## config.mk

```make
export PLATFORM = asap7
export DESIGN_NAME = avalon_rsa_batch
export DESIGN_NICKNAME = d
export VERILOG_FILES = /design/src/rtl/avalon_rsa_batch.sv
export SDC_FILE = /design/constraint.sdc
export NUM_CORES = 1
export LEC_CHECK = 0
export ABC_AREA = 1
export BUFFER_PORTS_ARGS = -buffer_cell BUFx2_ASAP7_75t_R
export CAP_MARGIN = 20
export CORE_ASPECT_RATIO = 1.5
export CORE_UTILIZATION = 31
export CORNER = TC
export CTS_BUF_LIST = BUFx4_ASAP7_75t_R
export DETAILED_ROUTE_END_ITERATION = 10
export GPL_TIMING_DRIVEN = 0
export PLACE_DENSITY = 0.53
export SLEW_MARGIN = 20
export SYNTH_ARGS = -nofsm -noshare
export SYNTH_HDL_FRONTEND = slang
export SYNTH_SLANG_ARGS = --single-unit
export TNS_END_PERCENT = 100
```

## constraint.sdc

```tcl
# times in ps, capacitances in fF
create_clock -name clk -period 285 [get_ports clk]
set_input_delay 42.75 -clock clk [delete_from_list [all_inputs] [get_ports clk]]
set_output_delay 42.75 -clock clk [all_outputs]
set_load 2 [all_outputs]
```

## src/rtl/avalon_rsa_batch.sv

```systemverilog
// avalon_rsa_batch: batch sequencer for an RSA core behind an Avalon-MM master.
// Each job is three WORDS-word operands followed by a WORDS-word result slot.
// For every job the operands are streamed from memory into the core, the core
// is kicked, and the result is streamed back to memory.
// Optional feature: define AVALON_RSA_BATCH_IRQ_EN to add a sticky irq output
// with an irq_clear input; without it those two ports do not exist.
module avalon_rsa_batch #(
    parameter int ADDR_W = 32,
    parameter int DATA_W = 8,
    parameter int WORDS  = 32,
    parameter int CNT_W  = 16
) (
    input  logic                     clk,
    input  logic                     reset,
`ifdef AVALON_RSA_BATCH_IRQ_EN
    output logic                     irq,
    input  logic                     irq_clear,
`endif
    input  logic                     start,
    input  logic [ADDR_W-1:0]        base_addr,
    input  logic [CNT_W-1:0]         job_count,
    output logic                     busy,
    output logic                     done,
    input  logic                     avm_m0_waitrequest,
    output logic [ADDR_W-1:0]        avm_m0_address,
    output logic                     avm_m0_read,
    output logic                     avm_m0_write,
    input  logic [DATA_W-1:0]        avm_m0_readdata,
    output logic [DATA_W-1:0]        avm_m0_writedata,
    output logic                     core_we,
    output logic                     core_oe,
    output logic                     core_start,
    output logic [1:0]               core_reg_sel,
    output logic [$clog2(WORDS)-1:0] core_addr,
    output logic [DATA_W-1:0]        core_data_i,
    input  logic [DATA_W-1:0]        core_data_o,
    input  logic                     core_ready
);

    localparam int                IDX_W    = $clog2(WORDS);
    localparam logic [ADDR_W-1:0] STEP     = ADDR_W'(DATA_W / 8);
    localparam logic [ADDR_W-1:0] STRIDE   = ADDR_W'(4 * WORDS * (DATA_W / 8));
    localparam logic [IDX_W-1:0]  LAST_IDX = IDX_W'(WORDS - 1);
    localparam logic [IDX_W-1:0]  IDX_ONE  = IDX_W'(1);
    localparam logic [CNT_W-1:0]  CNT_ONE  = CNT_W'(1);

    typedef enum logic [2:0] {
        IDLE,
        READ,
        START,
        WAIT,
        WRITE,
        NEXT
    } state_t;

    typedef enum logic [1:0] {
        OP0,
        OP1,
        OP2
    } op_t;

    state_t            state;
    op_t               op;
    logic [ADDR_W-1:0] job_base;
    logic [CNT_W-1:0]  remaining;
    logic [IDX_W-1:0]  word_idx;
    logic              wait_armed;
    logic              bus_accept;

    assign bus_accept = ~avm_m0_waitrequest;

    // Batch sequencer: owns the state, the job bookkeeping and every registered output.
    // Operands and result of a job sit back to back, so the bus address simply
    // keeps stepping from the first operand word through the last result word.
    always_ff @(posedge clk) begin
        if (reset) begin
            state          <= IDLE;
            op             <= OP0;
            job_base       <= '0;
            remaining      <= '0;
            word_idx       <= '0;
            wait_armed     <= 1'b0;
            busy           <= 1'b0;
            done           <= 1'b0;
            avm_m0_address <= '0;
            avm_m0_read    <= 1'b0;
            avm_m0_write   <= 1'b0;
        end else begin
            done <= 1'b0;
            case (state)
                IDLE: begin
                    if (start) begin
                        job_base       <= base_addr;
                        remaining      <= job_count;
                        avm_m0_address <= base_addr;
                        word_idx       <= '0;
                        op             <= OP0;
                        busy           <= 1'b1;
                        if (job_count == '0) begin
                            state <= NEXT;
                        end else begin
                            state       <= READ;
                            avm_m0_read <= 1'b1;
                        end
                    end
                end

                READ: begin
                    if (bus_accept) begin
                        avm_m0_address <= avm_m0_address + STEP;
                        word_idx       <= word_idx + IDX_ONE;
                        if (word_idx == LAST_IDX) begin
                            case (op)
                                OP0: op <= OP1;
                                OP1: op <= OP2;
                                default: begin
                                    avm_m0_read <= 1'b0;
                                    state       <= START;
                                end
                            endcase
                        end
                    end
                end

                START: begin
                    wait_armed <= 1'b0;
                    state      <= WAIT;
                end

                WAIT: begin
                    if (!wait_armed) begin
                        wait_armed <= 1'b1;
                    end else if (core_ready) begin
                        avm_m0_write <= 1'b1;
                        state        <= WRITE;
                    end
                end

                WRITE: begin
                    if (bus_accept) begin
                        avm_m0_address <= avm_m0_address + STEP;
                        word_idx       <= word_idx + IDX_ONE;
                        if (word_idx == LAST_IDX) begin
                            avm_m0_write <= 1'b0;
                            state        <= NEXT;
                        end
                    end
                end

                NEXT: begin
                    if (remaining <= CNT_ONE) begin
                        remaining <= '0;
                        done      <= 1'b1;
                        busy      <= 1'b0;
                        state     <= IDLE;
                    end else begin
                        remaining      <= remaining - CNT_ONE;
                        job_base       <= job_base + STRIDE;
                        avm_m0_address <= job_base + STRIDE;
                        word_idx       <= '0;
                        op             <= OP0;
                        avm_m0_read    <= 1'b1;
                        state          <= READ;
                    end
                end

                default: begin
                    state <= IDLE;
                end
            endcase
        end
    end

    // Core-side strobes follow the bus handshake in the same cycle, so a stalled
    // read never writes the core and result data passes straight to the bus.
    always_comb begin
        core_we          = 1'b0;
        core_oe          = 1'b0;
        core_start       = 1'b0;
        core_reg_sel     = 2'b00;
        core_addr        = '0;
        core_data_i      = '0;
        avm_m0_writedata = '0;
        case (state)
            READ: begin
                core_addr = word_idx;
                if (bus_accept) begin
                    core_we     = 1'b1;
                    core_data_i = avm_m0_readdata;
                    case (op)
                        OP0:     core_reg_sel = 2'b10;
                        OP1:     core_reg_sel = 2'b11;
                        default: core_reg_sel = 2'b01;
                    endcase
                end
            end
            START: begin
                core_start = 1'b1;
            end
            WRITE: begin
                core_oe          = 1'b1;
                core_addr        = word_idx;
                avm_m0_writedata = core_data_o;
            end
            default: begin
                core_we = 1'b0;
            end
        endcase
    end

`ifdef AVALON_RSA_BATCH_IRQ_EN
    // Sticky completion interrupt; a finishing batch wins over a same-cycle clear.
    always_ff @(posedge clk) begin
        if (reset) begin
            irq <= 1'b0;
        end else if (done) begin
            irq <= 1'b1;
        end else if (irq_clear) begin
            irq <= 1'b0;
        end
    end
`endif

endmodule

```

## asap7_excerpts/config.mk

```make
# From asap7/config.mk (excerpt)
# The design's config.mk overrides what is set with ?=.
export DONT_USE_CELLS          = *x1p*_ASAP7* *xp*_ASAP7*
export DONT_USE_CELLS          += SDF* ICG*
export PLACE_DENSITY ?= 0.60
export MIN_ROUTING_LAYER       ?= M2
export MIN_CLK_ROUTING_LAYER   ?= M4
export MAX_ROUTING_LAYER       ?= M7
```

## asap7_excerpts/tech.lef

```lef
# From asap7/lef/asap7_tech_1x_201209.lef (excerpt)
LAYER M1
  TYPE ROUTING ;
  DIRECTION VERTICAL ;
  PITCH 0.036 ;
  WIDTH 0.018 ;
END M1
LAYER M2
  TYPE ROUTING ;
  DIRECTION HORIZONTAL ;
  WIDTH 0.018 ;
  PITCH 0.045 0.036 ;
END M2
LAYER M3
  TYPE ROUTING ;
  DIRECTION VERTICAL ;
  PITCH 0.036 ;
  WIDTH 0.018 ;
END M3
LAYER M4
  TYPE ROUTING ;
  DIRECTION HORIZONTAL ;
  PITCH 0.048 ;
  WIDTH 0.024 ;
END M4
LAYER M5
  TYPE ROUTING ;
  DIRECTION VERTICAL ;
  PITCH 0.048 ;
  WIDTH 0.024 ;
END M5
LAYER M6
  TYPE ROUTING ;
  DIRECTION HORIZONTAL ;
  PITCH 0.064 ;
  WIDTH 0.032 ;
END M6
LAYER M7
  TYPE ROUTING ;
  DIRECTION VERTICAL ;
  PITCH 0.064 ;
  WIDTH 0.032 ;
  TYPE ROUTING ;
  DIRECTION VERTICAL ;
END M7
# From asap7/lef/asap7sc7p5t_28_R_1x_220121a.lef (excerpt)
SITE asap7sc7p5t
  CLASS CORE ;
  SIZE 0.054 BY 0.270 ;
END asap7sc7p5t
```

## asap7_excerpts/setRC.tcl

```tcl
# From asap7/setRC.tcl (excerpt)
# kohm/um and fF/um, for estimates until the routed wires are extracted.
set_layer_rc -layer M2 -resistance 4.62311E-02 -capacitance 1.84542E-01
set_layer_rc -layer M3 -resistance 3.63251E-02 -capacitance 1.53955E-01
set_layer_rc -layer M4 -resistance 2.03083E-02 -capacitance 1.89434E-01
set_layer_rc -layer M5 -resistance 1.93005E-02 -capacitance 1.71593E-01
set_layer_rc -layer M6 -resistance 1.18619E-02 -capacitance 1.76146E-01
set_layer_rc -layer M7 -resistance 1.25311E-02 -capacitance 1.47030E-01
set_wire_rc -signal -resistance 3.23151E-02 -capacitance 1.73323E-01
set_wire_rc -clock -resistance 5.13971E-02 -capacitance 1.44549E-01
```

## asap7_excerpts/cells.lib

```liberty
/* An excerpt, not the whole library; the values are those that the flow read. Cells: for some kinds
   of gate, the type with the most instances after synthesis of the first run. It also covers part
   of the worst setup path after synthesis of the first run. Delay tables are given for some arcs of
   that path, cut to the rows and columns near its slews and loads. All files have the units and
   conditions of the first. Everything else is left out. */
/* asap7/lib/NLDM/asap7sc7p5t_AO_RVT_TT_nldm_211120.lib.gz */
library (asap7sc7p5t_AO_RVT_TT_nldm_211120) {
  delay_model : table_lookup;
  capacitive_load_unit (1,ff);
  leakage_power_unit : "1pW";
  time_unit : "1ps";
  voltage_unit : "1V";
  input_threshold_pct_fall : 50;
  input_threshold_pct_rise : 50;
  nom_temperature : 25;
  nom_voltage : 0.7;
  output_threshold_pct_fall : 50;
  output_threshold_pct_rise : 50;
  slew_lower_threshold_pct_fall : 10;
  slew_lower_threshold_pct_rise : 10;
  slew_upper_threshold_pct_fall : 90;
  slew_upper_threshold_pct_rise : 90;
  operating_conditions (PVT_0P7V_25C) {
    process : 1;
    temperature : 25;
    voltage : 0.7;
  }
  lu_table_template (delay_template_7x7_x1) {
    variable_1 : input_net_transition;
    variable_2 : total_output_net_capacitance;
  }
  cell (AOI21x1_ASAP7_75t_R) {
    area : 0.11664;
    leakage_power () {
      value : 126.959;
    }
    pin (Y) {
      direction : output;
      function : "(!A1 * !B) + (!A2 * !B)";
      max_capacitance : 23.04;
      timing () {
        related_pin : "A2";
        timing_sense : negative_unate;
        timing_type : combinational;
        cell_fall (delay_template_7x7_x1) {
          index_1 ("10, 20, 40");
          index_2 ("5.76, 11.52, 23.04");
          values ( \
            "23.5011, 39.8788, 72.515", \
            "25.9404, 42.3269, 74.9015", \
            "30.7354, 47.1422, 79.8268" \
          );
        }
      }
    }
    pin (A1) {
      direction : input;
      capacitance : 1.11252;
    }
    pin (A2) {
      direction : input;
      capacitance : 0.963289;
    }
    pin (B) {
      direction : input;
      capacitance : 1.13437;
    }
  }
}
/* asap7/lib/NLDM/asap7sc7p5t_INVBUF_RVT_TT_nldm_220122.lib.gz */
library (asap7sc7p5t_INVBUF_RVT_TT_nldm_211120) {
  lu_table_template (delay_template_7x7_x1) {
    variable_1 : input_net_transition;
    variable_2 : total_output_net_capacitance;
  }
  cell (BUFx3_ASAP7_75t_R) {
    area : 0.08748;
    pin (Y) {
      direction : output;
      function : "A";
      max_capacitance : 92.16;
      timing () {
        related_pin : "A";
        timing_sense : positive_unate;
        timing_type : combinational;
        cell_rise (delay_template_7x7_x1) {
          index_1 ("20, 40");
          index_2 ("5.76, 11.52");
          values ( \
            "26.961, 34.7612", \
            "32.3295, 40.228" \
          );
        }
      }
    }
    pin (A) {
      direction : input;
      capacitance : 0.62959;
    }
  }
  cell (INVx2_ASAP7_75t_R) {
    area : 0.05832;
    pin (Y) {
      direction : output;
      function : "!A";
      max_capacitance : 92.16;
      timing () {
        related_pin : "A";
        timing_sense : negative_unate;
        timing_type : combinational;
        cell_rise (delay_template_7x7_x1) {
          index_1 ("40, 80");
          index_2 ("1.44, 2.88, 5.76");
          values ( \
            "14.8689, 20.0835, 27.8112", \
            "20.0249, 27.2426, 38.1003" \
          );
        }
      }
    }
    pin (A) {
      direction : input;
      capacitance : 1.19281;
    }
  }
}
/* asap7/lib/NLDM/asap7sc7p5t_SIMPLE_RVT_TT_nldm_211120.lib.gz */
library (asap7sc7p5t_SIMPLE_RVT_TT_nldm_211120) {
  lu_table_template (delay_template_7x7_x1) {
    variable_1 : input_net_transition;
    variable_2 : total_output_net_capacitance;
  }
  cell (AND3x2_ASAP7_75t_R) {
    area : 0.10206;
    pin (Y) {
      direction : output;
      function : "(A * B * C)";
      max_capacitance : 92.16;
      timing () {
        related_pin : "A";
        timing_sense : positive_unate;
        timing_type : combinational;
        cell_rise (delay_template_7x7_x1) {
          index_1 ("10, 20, 40, 80");
          index_2 ("2.88, 5.76");
          values ( \
            "32.5626, 39.611", \
            "35.2807, 42.2934", \
            "40.9843, 48.0089", \
            "49.5315, 56.6829" \
          );
        }
      }
    }
    pin (A) {
      direction : input;
      capacitance : 0.590458;
    }
    pin (B) {
      direction : input;
      capacitance : 0.550805;
    }
    pin (C) {
      direction : input;
      capacitance : 0.584114;
    }
  }
  cell (NAND2x1_ASAP7_75t_R) {
    area : 0.08748;
    leakage_power () {
      value : 91.2355;
    }
    pin (Y) {
      direction : output;
      function : "(!A) + (!B)";
      max_capacitance : 46.08;
    }
    pin (A) {
      direction : input;
      capacitance : 0.990183;
    }
    pin (B) {
      direction : input;
      capacitance : 0.990331;
    }
  }
  cell (NAND2x2_ASAP7_75t_R) {
    area : 0.1458;
    pin (Y) {
      direction : output;
      function : "(!A) + (!B)";
      max_capacitance : 92.16;
      timing () {
        related_pin : "B";
        timing_sense : negative_unate;
        timing_type : combinational;
        cell_rise (delay_template_7x7_x1) {
          index_1 ("40, 80");
          index_2 ("1.44, 2.88");
          values ( \
            "17.9853, 22.6464", \
            "24.4276, 30.8978" \
          );
        }
      }
    }
    pin (A) {
      direction : input;
      capacitance : 1.92205;
    }
    pin (B) {
      direction : input;
      capacitance : 2.03952;
    }
  }
  cell (NOR2x1_ASAP7_75t_R) {
    area : 0.08748;
    leakage_power () {
      value : 82.0628;
    }
    pin (Y) {
      direction : output;
      function : "(!A * !B)";
      max_capacitance : 46.08;
    }
    pin (A) {
      direction : input;
      capacitance : 1.00136;
    }
    pin (B) {
      direction : input;
      capacitance : 1.01718;
    }
  }
  cell (NOR2x2_ASAP7_75t_R) {
    area : 0.1458;
    pin (Y) {
      direction : output;
      function : "(!A * !B)";
      max_capacitance : 92.16;
      timing () {
        related_pin : "B";
        timing_sense : negative_unate;
        timing_type : combinational;
        cell_fall (delay_template_7x7_x1) {
          index_1 ("10, 20, 40");
          index_2 ("1.44, 2.88, 5.76");
          values ( \
            "9.17407, 11.6296, 16.5004", \
            "11.8038, 14.945, 20.0166", \
            "15.4181, 19.7415, 26.3428" \
          );
        }
      }
    }
    pin (A) {
      direction : input;
      capacitance : 1.93079;
    }
    pin (B) {
      direction : input;
      capacitance : 2.05083;
    }
  }
}
```

# Yosys cells after proc, flatten, opt, wreduce, memory -nomap -nowiden
# Cells that the tools add are included.
# totals
ff_bits	95
latch_bits	0
ram_bits	0
mem_bits_ro	0
inputBits	69
out_inout_bits	62
wordCells	113
memories	0
# classes
addsub	4
mul	0
n_div	0
magnitude_cmp	1
eq_ne	20
shift	0
n_mux	57
bitwise	1
reduce_logical	19
# op_table
op	n
$mux W32	3
$pmux W32 S3	1
$pmux W32 S2	1
$add A32 B1 Y32 const B	1
$add A32 B8 Y32 const B	1
$mux W16	2
$pmux W16 S2	1
$mux W3	9
$mux W8	3
$ne A2 B2 Y1 const B	12
$mux W5	4
$mux W1	18
$pmux W3 S6	1
$le A16 B1 Y1 const B	1
$logic_not A16 Y1	1
$sub A16 B1 Y16 const B	1
$pmux W5 S3	1
$mux W2	6
$pmux W2 S2	2
$reduce_and A8 Y1	1
$reduce_and A7 Y1	1
$eq A3 B2 Y1 const B	2
$eq A3 B3 Y1 const B	2
$pmux W1 S2	3
other kinds (18)	24

# Depth between registers and ports, before layout
# Gate-level depths: netlist of the first run.
# depth
word_depth	6
ltp_mapped	11
mapped_depth_nobuf	10

# Least setup slack after synthesis of the first run
# Ideal clock, no wire load.
# synth_path
kind	reg-to-reg
startpoint	register state[0]
endpoint	register word_idx[0]
setup_ps	17.6
arrival_time_ps	298.1
t_required_ps	267.4
slack_ps	-30.7
stages_incl_launch_ff	10
path_cell_list	DFFHQNx1 -> INVx2 -> AND3x2 -> NOR2x2 -> INVx4 -> AOI21x1 -> NAND2x2 -> BUFx3 -> OA21x2 -> OA21x2
# synth_via
elab_chain_len	4
word_cells_on_any_way	11
cone_classes	eq/ne: 6; mux: 1; reduce/logical: 4
# synth_rtl
element	line_no	rtl
start: declaration	62	state_t state;
start signal: assignment	77	state <= IDLE;
start signal: assignment	100	state <= NEXT;
start signal: assignment	102	state <= READ;
$eq A3 B1 Y1 / $eq A3 B3 Y1 (equally long branches)	90	case (state)
$reduce_or A2 Y1 (no line)	-	
$ne A2 B2 Y1 (no line) / $reduce_bool A3 Y1 (equally long branches)	-	
$reduce_and A4 Y1 (no line)	-	
end signal: assignment	111	word_idx <= word_idx + IDX_ONE;
end signal: assignment	142	word_idx <= word_idx + IDX_ONE;
end: declaration	66	logic [IDX_W-1:0] word_idx;
# Parallel ways exist; a longest one is shown, timed or not.
# A chain may end at the register's enable or synchronous reset.

# Worst setup path after layout of the first run
# layout_path
startpoint	register state[0]
endpoint	register avm_m0_address[26]
# layout_via
elab_chain_len	4
word_cells_on_any_way	11
cone_classes	eq/ne: 6; mux: 1; reduce/logical: 4
# layout_rtl
element	line_no	rtl
$eq A3 B1 Y1 / $eq A3 B3 Y1 (equally long branches)	90	
$reduce_or A2 Y1 (no line)	-	
$ne A2 B2 Y1 (no line) / $reduce_bool A3 Y1 (equally long branches)	-	
$reduce_and A4 Y1 (no line)	-	
end signal: assignment	95	avm_m0_address <= base_addr;
end signal: assignment	110	avm_m0_address <= avm_m0_address + STEP;
end signal: assignment	141	avm_m0_address <= avm_m0_address + STEP;
end: declaration	25	output logic [ADDR_W-1:0] avm_m0_address,
# Parallel ways exist; a longest one is shown, timed or not.

# Cells and area after synthesis of the first run, for the excerpt's cell types
# synth_cells_by_type
cell_type	n	total_area_um2
AOI21x1	118	13.764
NOR2x1	117	10.235
NAND2x1	115	10.060
BUFx3	7	0.612
NAND2x2	3	0.437
NOR2x2	3	0.437
INVx2	3	0.175
AND3x2	1	0.102
types not in the excerpt (28)	577	72.536
all cells	944	108.359

# Worst setup path after synthesis of the first run, arc by arc
# Ideal clock, no wire load.
# synth_launch
kind	reg-to-reg
launch_clk_at_ps	0.0
# synth_arcs
cell_type	pins	edges	input_transition_ps	load_fF	arc_delay_ps
DFFHQNx1	CLK to QN	rise to fall	0.0	3.81	61.2
INVx2	A to Y	fall to rise	40.8	2.85	20.1
AND3x2	A to Y	rise to rise	23.0	5.25	41.9
NOR2x2	B to Y	rise to fall	31.5	5.47	23.0
INVx4	A to Y	fall to rise	28.0	8.08	19.8
AOI21x1	A2 to Y	rise to fall	24.2	7.51	31.9
NAND2x2	B to Y	fall to rise	51.7	2.42	23.4
BUFx3	A to Y	rise to rise	25.3	7.51	30.8
OA21x2	A1 to Y	rise to rise	26.2	0.57	25.4
OA21x2	B to Y	rise to rise	9.6	0.56	20.6
# synth_path_end
arrival_time_ps	298.1
t_required_ps	267.4
slack_ps	-30.7

==> results of run 1 <==
[placed cells by master, fill, tap and decap left out, types with 10 or more instances in the layout]
cell type,netlist,final
INVx1_ASAP7_75t_R,106,97
AND3x1_ASAP7_75t_R,32,29
NOR2x2_ASAP7_75t_R,3,15
BUFx4_ASAP7_75t_R,0,11
AND2x2_ASAP7_75t_R,43,40
OA21x2_ASAP7_75t_R,47,47
NOR2x1_ASAP7_75t_R,117,105
NAND2x1_ASAP7_75t_R,115,92
NAND2x2_ASAP7_75t_R,3,26
XOR2x2_ASAP7_75t_R,19,19
AO22x1_ASAP7_75t_R,13,12
BUFx3_ASAP7_75t_R,7,85
DFFHQNx1_ASAP7_75t_R,95,90
OAI21x1_ASAP7_75t_R,41,41
AOI21x1_ASAP7_75t_R,118,118
NAND3x1_ASAP7_75t_R,19,18
AO21x1_ASAP7_75t_R,75,74
AOI22x1_ASAP7_75t_R,10,10
BUFx6f_ASAP7_75t_R,2,38
BUFx2_ASAP7_75t_R,31,144
[power groups by stage]
stage | sequential, mW | clock, mW | combinational [mW]
after floorplan | 0.797 | 0 | 1.40
after global placement | 0.819 | 0 | 1.70
after detailed placement | 0.820 | 0 | 1.70
after CTS | 0.775 | 0.241 | 2.16
after global routing | 0.786 | 0.254 | 2.33
final | 0.775 | 0.238 | 2.24
[layout make-up]
class / instances / share of cell area, %
buffer: 40 / 3.34
sequential: 95 / 19.8
multi-input combinational: 697 / 53.6
inverter: 111 / 3.73
clock buffer: 11 / 0.800
clock inverter: 5 / 0.519
timing repair buffer: 236 / 14.7
tap: 168 / 3.49
[metrics by stage]
step,std cells,power [mW],utilization [%]
floorplan,944,2.20,-
global placement,1241,2.51,35.7
detailed placement,1241,2.52,35.7
CTS,1350,3.17,39.9
global route,1363,3.37,40.7
finish,1363,3.25,40.7
[cell families (layout without fill, tap and decap cells)]
group | Yosys count | count (layout) | synth area share (%)
xor+xnor | 28 | 28 | 4.14
simple gates | 356 | 356 | 31.0
flops | 95 | 95 | 25.6
compound gates | 313 | 313 | 31.6
buf+inv | 152 | 403 | 7.62
[how the worst min path moves through the flow]
stage	startpoint	to	depth (start not counted)
after floorplan	job_count[12]	remaining[12]	2
after global placement	avm_m0_read	avm_m0_read	3
after detailed placement	avm_m0_read	avm_m0_read	3
after CTS	base_addr[5]	job_base[5]	3
after global routing	base_addr[6]	job_base[6]	3
final	base_addr[1]	avm_m0_address[1]	4
[metal layers]
layer  track usage (%)  routed length, um
M2                18.4               1190
M3                21.6               1820
M4                1.97                170
M5                2.48                 99
M6                   0                  0
M7                   0                  0
[state kept, by name, indices dropped and copies added, names as in the netlist]
name / cells
avm_m0_address: 32
job_base: 32
remaining: 16
word_idx: 5
state: 3
op: 2
avm_m0_read: 1
avm_m0_write: 1
busy: 1
done: 1
wait_armed: 1
[worst reg2reg max path, stage delays in order, from the launching register on]
cell,delay (ps)
DFFHQNx1_ASAP7_75t_R,67
BUFx3_ASAP7_75t_R,28
AND3x4_ASAP7_75t_R,28
NOR2x2_ASAP7_75t_R,19
BUFx6f_ASAP7_75t_R,22
INVx4_ASAP7_75t_R,7
AOI21x1_ASAP7_75t_R,21
NAND2x2_ASAP7_75t_R,24
BUFx6f_ASAP7_75t_R,28
BUFx12f_ASAP7_75t_R,19
AO21x1_ASAP7_75t_R,27
AOI21x1_ASAP7_75t_R,13
[repair_timing]
action	4_1_cts	5_1_grt
resized for setup	127	33
cloned	10	0
setup endpoints to repair	113	103
pin swaps	41	39
setup buffers	70	12
hold buffers	14	2
hold endpoints to repair	15	2
==> out/summary.txt, run 1 <==
======================================================================================
Endpoint of the worst register-to-register path ......................... avm_m0_address[26]
Total iterations of the first detailed-routing run ......................            5
Top-level I/O count .....................................................          131
FF-to-FF setup slack ....................................................       -29 ps
Cells on worst reg2reg path .............................................           11
NetSw ...................................................................      1.50 mW
Number of H-tree levels .................................................            3
Clock slew at reported path FFs .........................................        33 ps
Layout Skew .............................................................      6.89 ps
Number of remaining DRC errors ..........................................            0
Die X ...................................................................      17.3 um
Effective utilization at floorplan ......................................        31.4%
Clock share of power ....................................................         7.3%
Register Area ...........................................................    27.8 um^2
Count of cell types in the netlist ......................................           36
Detailed-placement wirelength estimate ..................................      2530 um
Violations in the final reports ......................................... negative setup slack
Final setup vio count ...................................................           82
Chip height .............................................................      24.9 um
Comb power frac .........................................................        68.9%
Dominant register cell in the synthesized netlist ....................... DFFHQNx1_ASAP7_75t_R
Ratio of routed vias to standard cells ..................................         6.58
Maximum fanout encountered on the critical timing path ..................            5
Crit path launch type ...................................................         flop
Clock buffers created by TritonCTS ......................................            9
Max-slew violation count ................................................            0
Synth top area share ....................................................        25.6%
Count of endpoints failing hold in the final timing report ..............            0
Antenna diodes ..........................................................            0
Most common cell in the synthesized netlist ............................. AOI21x1_ASAP7_75t_R
Final-layout fill cell count ............................................        1,887
Yosys synthesis warning count ...........................................            1
Post-synthesis async set-or-reset flop share ............................           0%
Number of DRC markers in iteration 0 ....................................          106
GRT Residual Overflow ...................................................            0
Ranking of synthesized cells by instance count .......................... AOI21x1_ASAP7_75t_R, NOR2x1_ASAP7_75t_R, NAND2x1_ASAP7_75t_R
Final Critical Period ...................................................       314 ps
Design internal power ...................................................      1.75 mW
Number of nets with antenna violations after detailed routing ...........            0
Vias in the first global route ..........................................        8,662
Proportion of layout cells with a drive suffix above 1 ..................        40.5%
Total number of placement rows ..........................................           84
Least setup slack across all paths after layout .........................     -29.5 ps
Number of input and output port buffers inserted ........................          129
Number of cells on the critical path ....................................           11
Clock Sinks .............................................................           95
Yosys reg bits ..........................................................           95
Standard cell core area .................................................     345 um^2
Status .................................................................. finished with violations
Wire length of the first global-routing pass ............................      4860 um
Clock network latency to the later pin of the worst-skew pair ...........        72 ps
Post-Synthesis Cells ....................................................          944
Highest Clock Rate ......................................................     3180 MHz
Cell taking the most area after synthesis ............................... DFFHQNx1_ASAP7_75t_R
Portion of the post-synthesis area used by sequential elements ..........        25.6%
CP startpoint ...........................................................     state[0]
Category of the worst setup path capture point ..........................         flop
Unrepaired setup endpoints after global routing .........................          yes
WL final ................................................................      3280 um
Clock tree from TritonCTS ...............................................         done
Master cell of the clock root buffer .................................... BUFx4_ASAP7_75t_R
Placement-stage cell area ...............................................     123 um^2
Share of power burned in registers ......................................        23.8%
Top delay family on crit path ........................................... buffers and inverters
Standby leakage power ...................................................       126 nW
Syn Std Cell Area .......................................................     108 um^2
Setup_tns ...............................................................     -1244 ps
Data arrival, critical path .............................................       373 ps
Mean post-synth cell area ...............................................   0.115 um^2
Buffers & Inverters on Critical Path ....................................            5
Worst slew margin relative to its limit .................................        74.2%
WHS .....................................................................      8.04 ps
Top area cells in the synthesized netlist ............................... DFFHQNx1_ASAP7_75t_R, AOI21x1_ASAP7_75t_R, NOR2x1_ASAP7_75t_R
Critical path capture point ............................................. avm_m0_address[26]
Hold WC Path Type ....................................................... input pin to flop
PD cells ................................................................ 23,200 nW/um^2
Global-route total usage across every layer .............................        9.28%
Critical path data required time ........................................       343 ps
Switching portion of total power ........................................        46.2%
Start of the worst register-to-register path ............................     state[0]
Setup Slack @ Placement .................................................     -66.7 ps
Nets ....................................................................        1,259
Synthesis-to-layout area growth .........................................        29.6%
Total area of multi-input combinational cells ...........................    75.3 um^2
Weighted congestion reported at the end of routability-driven placement .        0.573
Final worst path period share ...........................................         110%
Total of max-cap violations .............................................            0
Area of the die .........................................................     430 um^2
Slowest Stage Delay on Critical Path ....................................        67 ps
Syn nets ................................................................        1,013
Post-Layout Inst Area ...................................................     140 um^2
Vias ....................................................................        8,968
Crit-path slowest cell .................................................. DFFHQNx1_ASAP7_75t_R
Maximum number of pins on one net before global-route repair ............           19
Series of cell instances along the critical path ........................ BUFx3 -> AND3x4 -> NOR2x2 -> BUFx6f -> INVx4 -> AOI21x1 -> NAND2x2 -> BUFx6f -> BUFx12f -> AO21x1 -> AOI21x1
Maximum vdd ir drop .....................................................      6520 uV
Transition at the pin with the smallest max-transition slack ............      82.6 ps
Critical path class ..................................................... flop to flop
Per-cell routed wire length .............................................      2.40 um
Maximum number of buffers from clock root to sink .......................            2
======================================================================================
(Power assumes the default switching activity.)
==> run 2, diff against run 1 <==
==> constraint.sdc (replaced) <==
# times in ps, capacitances in fF
create_clock -name clk -period 270 [get_ports clk]
set_input_delay 40.5 -clock clk [delete_from_list [all_inputs] [get_ports clk]]
set_output_delay 40.5 -clock clk [all_outputs]
set_load 2 [all_outputs]
==> run 2 against run 1 <==
Final cell count up 0.59%. Critical endpoint is now avm_m0_address[24]. Sequential power is 5.9% higher. Critical path depth stayed put. Sequential share of layout area is 0.20 points lower. The run still ends with negative setup slack unresolved.
==> out/summary.txt, run 2 (synthesis results as in run 1) <==
======================================================================================
Crit path launch type ...................................................         flop
M4 WL post-DR ...........................................................       193 um   +14%
WL final ................................................................      3290 um   +0.52%
Worst slew margin relative to its limit .................................        73.9%   -0.24 points
Total iterations of the first detailed-routing run ......................            2   -3
Proportion of layout cells with a drive suffix above 1 ..................        40.5%   about the same
Number of H-tree levels .................................................            3   unchanged
Max-slew violation count ................................................            0   unchanged
Wire length of the first global-routing pass ............................      4880 um   +0.54%
Effective utilization at floorplan ......................................        31.4%   unchanged
Synthesis-to-layout area growth .........................................        30.8%
Finished Layout Cells ...................................................        1,371   +0.59%
Data arrival, critical path .............................................       371 ps   about the same
Area of the die .........................................................     430 um^2   unchanged
Antenna diodes ..........................................................            0   unchanged
Maximum number of pins on one net before global-route repair ............           17   -2
Count of endpoints failing hold in the final timing report ..............            0   unchanged
Final setup vio count ...................................................           97   +18%
Vias ....................................................................        9,161   +2.2%
Clock slew at reported path FFs .........................................        34 ps   about the same
Overall Power ...........................................................      3.50 mW   +7.6%
GRT Residual Overflow ...................................................            0   unchanged
Critical path class ..................................................... flop to flop
Length of routed M3 wiring ..............................................      1820 um   +0.11%
Least setup slack across all paths after layout .........................     -43.3 ps   -13.8 ps
Category of the worst setup path capture point ..........................         flop
Final Critical Period ...................................................       313 ps   -1.20 ps
Detailed-placement wirelength estimate ..................................      2540 um   +0.25%
Number of DRC markers in iteration 0 ....................................          131   +24%
Highest Clock Rate ......................................................     3190 MHz   +0.38%
Unrepaired setup endpoints after global routing .........................          yes
Clock Sinks .............................................................           95   unchanged
Startpoint of the lowest-slack hold path ................................ base_addr[7]
WHS .....................................................................      6.00 ps   -2.05 ps
Standard cell core area .................................................     345 um^2   unchanged
Maximum number of buffers from clock root to sink .......................            2   unchanged
Number of nets with antenna violations after detailed routing ...........            0   unchanged
Maximum vdd ir drop .....................................................      7450 uV   +14%
Ratio of routed vias to standard cells ..................................         6.68   +1.6%
Master cell of the clock root buffer .................................... BUFx4_ASAP7_75t_R
Vias in the first global route ..........................................        8,698   +0.42%
Layout Skew .............................................................      6.59 ps   -0.296 ps
Violations in the final reports ......................................... negative setup slack
Total of max-cap violations .............................................            0   unchanged
Hold WC Path Type ....................................................... input pin to flop
Clock buffers created by TritonCTS ......................................            9   unchanged
Utilization after layout ................................................        41.0%   +0.39 points
Number of remaining DRC errors ..........................................            0   unchanged
Die X ...................................................................      17.3 um   unchanged
Clock tree from TritonCTS ...............................................         done
Start of the worst register-to-register path ............................     state[0]
Most used cells in the layout excluding fill and tap cells .............. BUFx2_ASAP7_75t_R, AOI21x1_ASAP7_75t_R, INVx1_ASAP7_75t_R, NOR2x1_ASAP7_75t_R, NAND2x1_ASAP7_75t_R
PD cells ................................................................ 24,700 nW/um^2   +6.6%
Status .................................................................. finished with violations
Nets ....................................................................        1,267   +0.64%
Clock network latency to the later pin of the worst-skew pair ...........        73 ps   about the same
Wire length the detailed router placed on M2 ............................      1180 um   -0.34%
Weighted congestion reported at the end of routability-driven placement .        0.569   -0.58%
Standby leakage power ...................................................       128 nW   +1.6%
Transition at the pin with the smallest max-transition slack ............      83.4 ps   +0.764 ps
Chip height .............................................................      24.9 um   unchanged
Leading registers by flop count ......................................... avm_m0_address (32), job_base (32), remaining (16)
Setup Slack @ Placement .................................................     -84.2 ps   -17.5 ps
CP startpoint ...........................................................     state[0]
Total number of placement rows ..........................................           84   unchanged
Total instance count after detailed placement ...........................        1,241   unchanged
Critical path data required time ........................................       328 ps   -15 ps
Global-route total usage across every layer .............................        9.32%   +0.041 points
Number of input and output port buffers inserted ........................          129   unchanged
Final worst path period share ...........................................         116%   +5.7 points
Maximum fanout encountered on the critical timing path ..................            7   +2
Commonest non-fill, non-tap cell in the layout .......................... BUFx2_ASAP7_75t_R
Top-level I/O count .....................................................          131   unchanged
Per-cell routed wire length .............................................      2.40 um   about the same
======================================================================================
[run 2: layer usage]
layer / GRT usage, % / vias to the layer above / part of all wire (%)
M5: 2.89 / 0 / 2.9
M4: 1.84 / 72 / 5.9
M6: 0 / 0 / 0
M3: 21.6 / 415 / 55
M2: 18.4 / 5058 / 36
M1: - / 3616 / -
M7: 0 / - / 0
[run 2: final timing paths]
kind                            slack [ps]  depth (start not counted)                 end
worst max-delay path                   -43                         11  avm_m0_address[24]
worst min-delay path                     6                          4         job_base[7]
worst max register to register         -43                         11  avm_m0_address[24]
worst min register to register          64                          3         avm_m0_read
[run 2: through the flow]
step           setup TNS [ps]  area [um^2]
4_1_cts                 -2385          139
6_report                -2634          142
3_3_place_gp            -5121          124
5_1_grt                 -3565          142
2_1_floorplan           -1903          109
3_5_place_dp            -5028          124
[run 2: report_power, final]
group | switching [mW] | internal, mW | total, mW
clock network | 0.166 | 0.0786 | 0.244
registers | 0.147 | 0.674 | 0.821
logic | 1.29 | 1.14 | 2.44
[run 2: area by class of cell]
type / count / area, um^2
sequential: 95 / 27.8
tap: 168 / 4.90
timing repair buffer: 245 / 22.0
fill: 1842 / 204
clock buffer: 10 / 1.02
clock inverter: 6 / 0.554
inverter: 111 / 5.25
buffer: 39 / 4.91
multi-input combinational: 697 / 75.3
[run 2: timing repair]
action,CTS,global route
hold buffers,16,2
setup endpoints to repair,117,112
pin swaps,39,26
hold endpoints to repair,18,2
setup buffers,71,24
resized for setup,134,43
gates cloned,10,1
[run 2: critical path, stage by stage (launching register included)]
cell	delay, ps
DFFHQNx1_ASAP7_75t_R	68
BUFx3_ASAP7_75t_R	26
AND3x4_ASAP7_75t_R	30
NOR2x2_ASAP7_75t_R	15
BUFx6f_ASAP7_75t_R	23
BUFx6f_ASAP7_75t_R	17
OAI21x1_ASAP7_75t_R	16
NOR2x2_ASAP7_75t_R	27
BUFx6f_ASAP7_75t_R	29
OAI21x1_ASAP7_75t_R	12
NOR2x1_ASAP7_75t_R	19
AOI21x1_ASAP7_75t_R	13
==> run 3, diff against run 2 <==
--- a/config.mk
+++ b/config.mk
@@ -15,6 +15,7 @@
 export DETAILED_ROUTE_END_ITERATION = 10
 export GPL_TIMING_DRIVEN = 0
 export PLACE_DENSITY = 0.53
+export SETUP_SLACK_MARGIN = 2.0
 export SLEW_MARGIN = 20
 export SYNTH_ARGS = -nofsm -noshare
 export SYNTH_HDL_FRONTEND = slang
==> run 3 against run 2 <==
The run still ends with negative setup slack unresolved. Maximum frequency grew 0.35%. Count of clock-buffer cells in the layout shrank 1. Via count shrank 1.0%. Register-to-register slack gained 3 ps. Critical path type is now flop to output pin. Critical endpoint is now core_addr[2]. Largest power group unchanged.
==> out/summary.txt, run 3 (synthesis results as in run 1) <==
======================================================================================
Global-route total usage across every layer .............................        9.27%   -0.052 points
Die X ...................................................................      17.3 um   unchanged
Detailed-placement wirelength estimate ..................................      2530 um   -0.37%
Area of the die .........................................................     430 um^2   unchanged
Critical path class ..................................................... flop to output pin
Setup_tns ...............................................................     -2344 ps   +290 ps
Hold WC Path Type ....................................................... input pin to flop
Weighted congestion reported at the end of routability-driven placement .        0.576   +1.2%
Chip height .............................................................      24.9 um   unchanged
Clock tree from TritonCTS ...............................................         done
Utilization after layout ................................................        41.5%   +0.41 points
Total iterations of the first detailed-routing run ......................            3   +1
Final setup vio count ...................................................           98   +1.0%
Total number of placement rows ..........................................           84   unchanged
FF-to-FF setup slack ....................................................       -41 ps   +3 ps
Final Critical Period ...................................................       312 ps   -1.10 ps
Category of the worst setup path capture point ..........................   output pin
Slowest Stage Delay on Critical Path ....................................        66 ps   -2 ps
Total of max-cap violations .............................................            0   unchanged
Leading registers by flop count ......................................... avm_m0_address (32), job_base (32), remaining (16)
Number of H-tree levels .................................................            3   unchanged
Layout Skew .............................................................      6.46 ps   -0.127 ps
Wire length of the first global-routing pass ............................      4860 um   -0.37%
M4 WL post-DR ...........................................................       209 um   +8.3%
Critical path data required time ........................................       230 ps   -99 ps
Clock buffers created by TritonCTS ......................................            9   unchanged
Synthesis-to-layout area growth .........................................        32.1%
Commonest non-fill, non-tap cell in the layout .......................... BUFx2_ASAP7_75t_R
Series of cell instances along the critical path ........................ BUFx3 -> AND3x4 -> NOR2x2 -> BUFx6f -> NOR2x1 -> BUFx3
Antenna diodes ..........................................................            0   unchanged
Highest Clock Rate ......................................................     3200 MHz   +0.35%
Unrepaired setup endpoints after global routing .........................          yes
Count of endpoints failing hold in the final timing report ..............            0   unchanged
Number of remaining DRC errors ..........................................            0   unchanged
Cell type with the highest occurrence count on the critical path ........ BUFx3_ASAP7_75t_R
WL final ................................................................      3280 um   -0.52%
Crit path launch type ...................................................         flop
Standby leakage power ...................................................       132 nW   +3.4%
Placement-stage cell area ...............................................     124 um^2   about the same
PD cells ................................................................ 24,400 nW/um^2   -1.1%
Transition at the pin with the smallest max-transition slack ............      82.0 ps   -1.34 ps
Post-Layout Inst Area ...................................................     143 um^2   +1.0%
Clock network latency to the later pin of the worst-skew pair ...........        72 ps   about the same
Clock Sinks .............................................................           95   unchanged
Worst slew margin relative to its limit .................................        74.4%   +0.42 points
Top-level I/O count .....................................................          131   unchanged
Maximum fanout encountered on the critical timing path ..................            5   -2
Per-cell routed wire length .............................................      2.40 um   -0.22%
Number of input and output port buffers inserted ........................          129   unchanged
Overall Power ...........................................................      3.50 mW   about the same
WHS .....................................................................      6.66 ps   +0.664 ps
Vias in the first global route ..........................................        8,740   +0.48%
Final worst path period share ...........................................         116%   -0.41 points
Wire length the detailed router placed on M2 ............................      1160 um   -1.9%
Length of routed M3 wiring ..............................................      1800 um   -1.5%
Effective utilization at floorplan ......................................        31.4%   unchanged
Clock slew at reported path FFs .........................................        32 ps   -3 ps
Maximum number of pins on one net before global-route repair ............           19   +2
Proportion of layout cells with a drive suffix above 1 ..................        42.0%   +1.6 points
Crit-path slowest cell .................................................. DFFHQNx1_ASAP7_75t_R
Vias ....................................................................        9,065   -1.0%
Nets ....................................................................        1,264   -0.24%
Number of DRC markers in iteration 0 ....................................          128   -2.3%
Maximum vdd ir drop .....................................................      6670 uV   -11%
Master cell of the clock root buffer .................................... BUFx4_ASAP7_75t_R
Max-slew violation count ................................................            0   unchanged
Violations in the final reports ......................................... negative setup slack
Most used cells in the layout excluding fill and tap cells .............. BUFx2_ASAP7_75t_R, AOI21x1_ASAP7_75t_R, NOR2x1_ASAP7_75t_R, INVx1_ASAP7_75t_R, DFFHQNx1_ASAP7_75t_R
Number of nets with antenna violations after detailed routing ...........            0   unchanged
Maximum number of buffers from clock root to sink .......................            2   unchanged
Least setup slack across all paths after layout .........................     -42.2 ps   +1.10 ps
Standard cell core area .................................................     345 um^2   unchanged
GRT Residual Overflow ...................................................            0   unchanged
Ratio of routed vias to standard cells ..................................         6.63   -0.76%
Status .................................................................. finished with violations
Data arrival, critical path .............................................       272 ps   -100 ps
======================================================================================
[run 3: cell types whose count changed in the layout (fill, tap and decap cells not counted), sizes merged]
cell and change:
BUF -4
[run 3: cell type report]
cell class	count	area (um^2)
Tap cell	168	4.90
Buffer	40	5.02
Timing Repair Buffer	241	22.3
Fill cell	1853	202
Inverter	111	5.25
Clock inverter	6	0.554
Clock buffer	9	0.919
Sequential cell	95	27.8
Multi-Input combinational cell	697	76.5
[run 3: what timing repair did]
action | CTS | global route
endpoints found under the setup margin | 117 | 107
setup buffers | 69 | 17
hold buffers | 15 | 3
pin swaps | 44 | 52
cloned | 10 | 1
hold endpoints to repair | 17 | 3
gates resized for setup | 183 | 40
[run 3: final timing paths]
path                              startpoint           end  cells past startpoint
worst min-delay path            job_count[7]  remaining[7]                      4
worst min register to register   avm_m0_read   avm_m0_read                      3
worst max-delay path                state[2]  core_addr[2]                      6
worst max register to register      state[0]   word_idx[2]                     11
[run 3: critical path, delay by kind of cell (launching register included)]
kind	cells	cell delay [ps]
simple gates	3	60
flops	1	66
buf+inv	3	72
[run 3: metal layers]
| metal | vias to the layer above | share of wire, % | GRT usage [%] |
|---|---|---|---|
| M1 | 3608 | - | - |
| M2 | 4977 | 35 | 18.3 |
| M3 | 401 | 55 | 21.4 |
| M4 | 79 | 6.4 | 1.92 |
| M5 | 0 | 3.4 | 2.83 |
| M6 | 0 | 0 | 0 |
| M7 | - | 0 | 0 |
[run 3: through the flow]
stage               worst slack [ps]  instances
detailed placement             -81.1       1241
global route                   -56.5       1367
CTS                            -47.2       1349
finish                         -42.2       1367
global placement               -80.4       1241
floorplan                      -37.6        944
[run 3: power breakdown]
part | internal, mW | total (mW) | switching (mW)
Sequential | 0.674 | 0.819 | 0.145
Combinational | 1.15 | 2.44 | 1.30
Clock | 0.0723 | 0.238 | 0.166
Total | 1.89 | 3.50 | 1.61
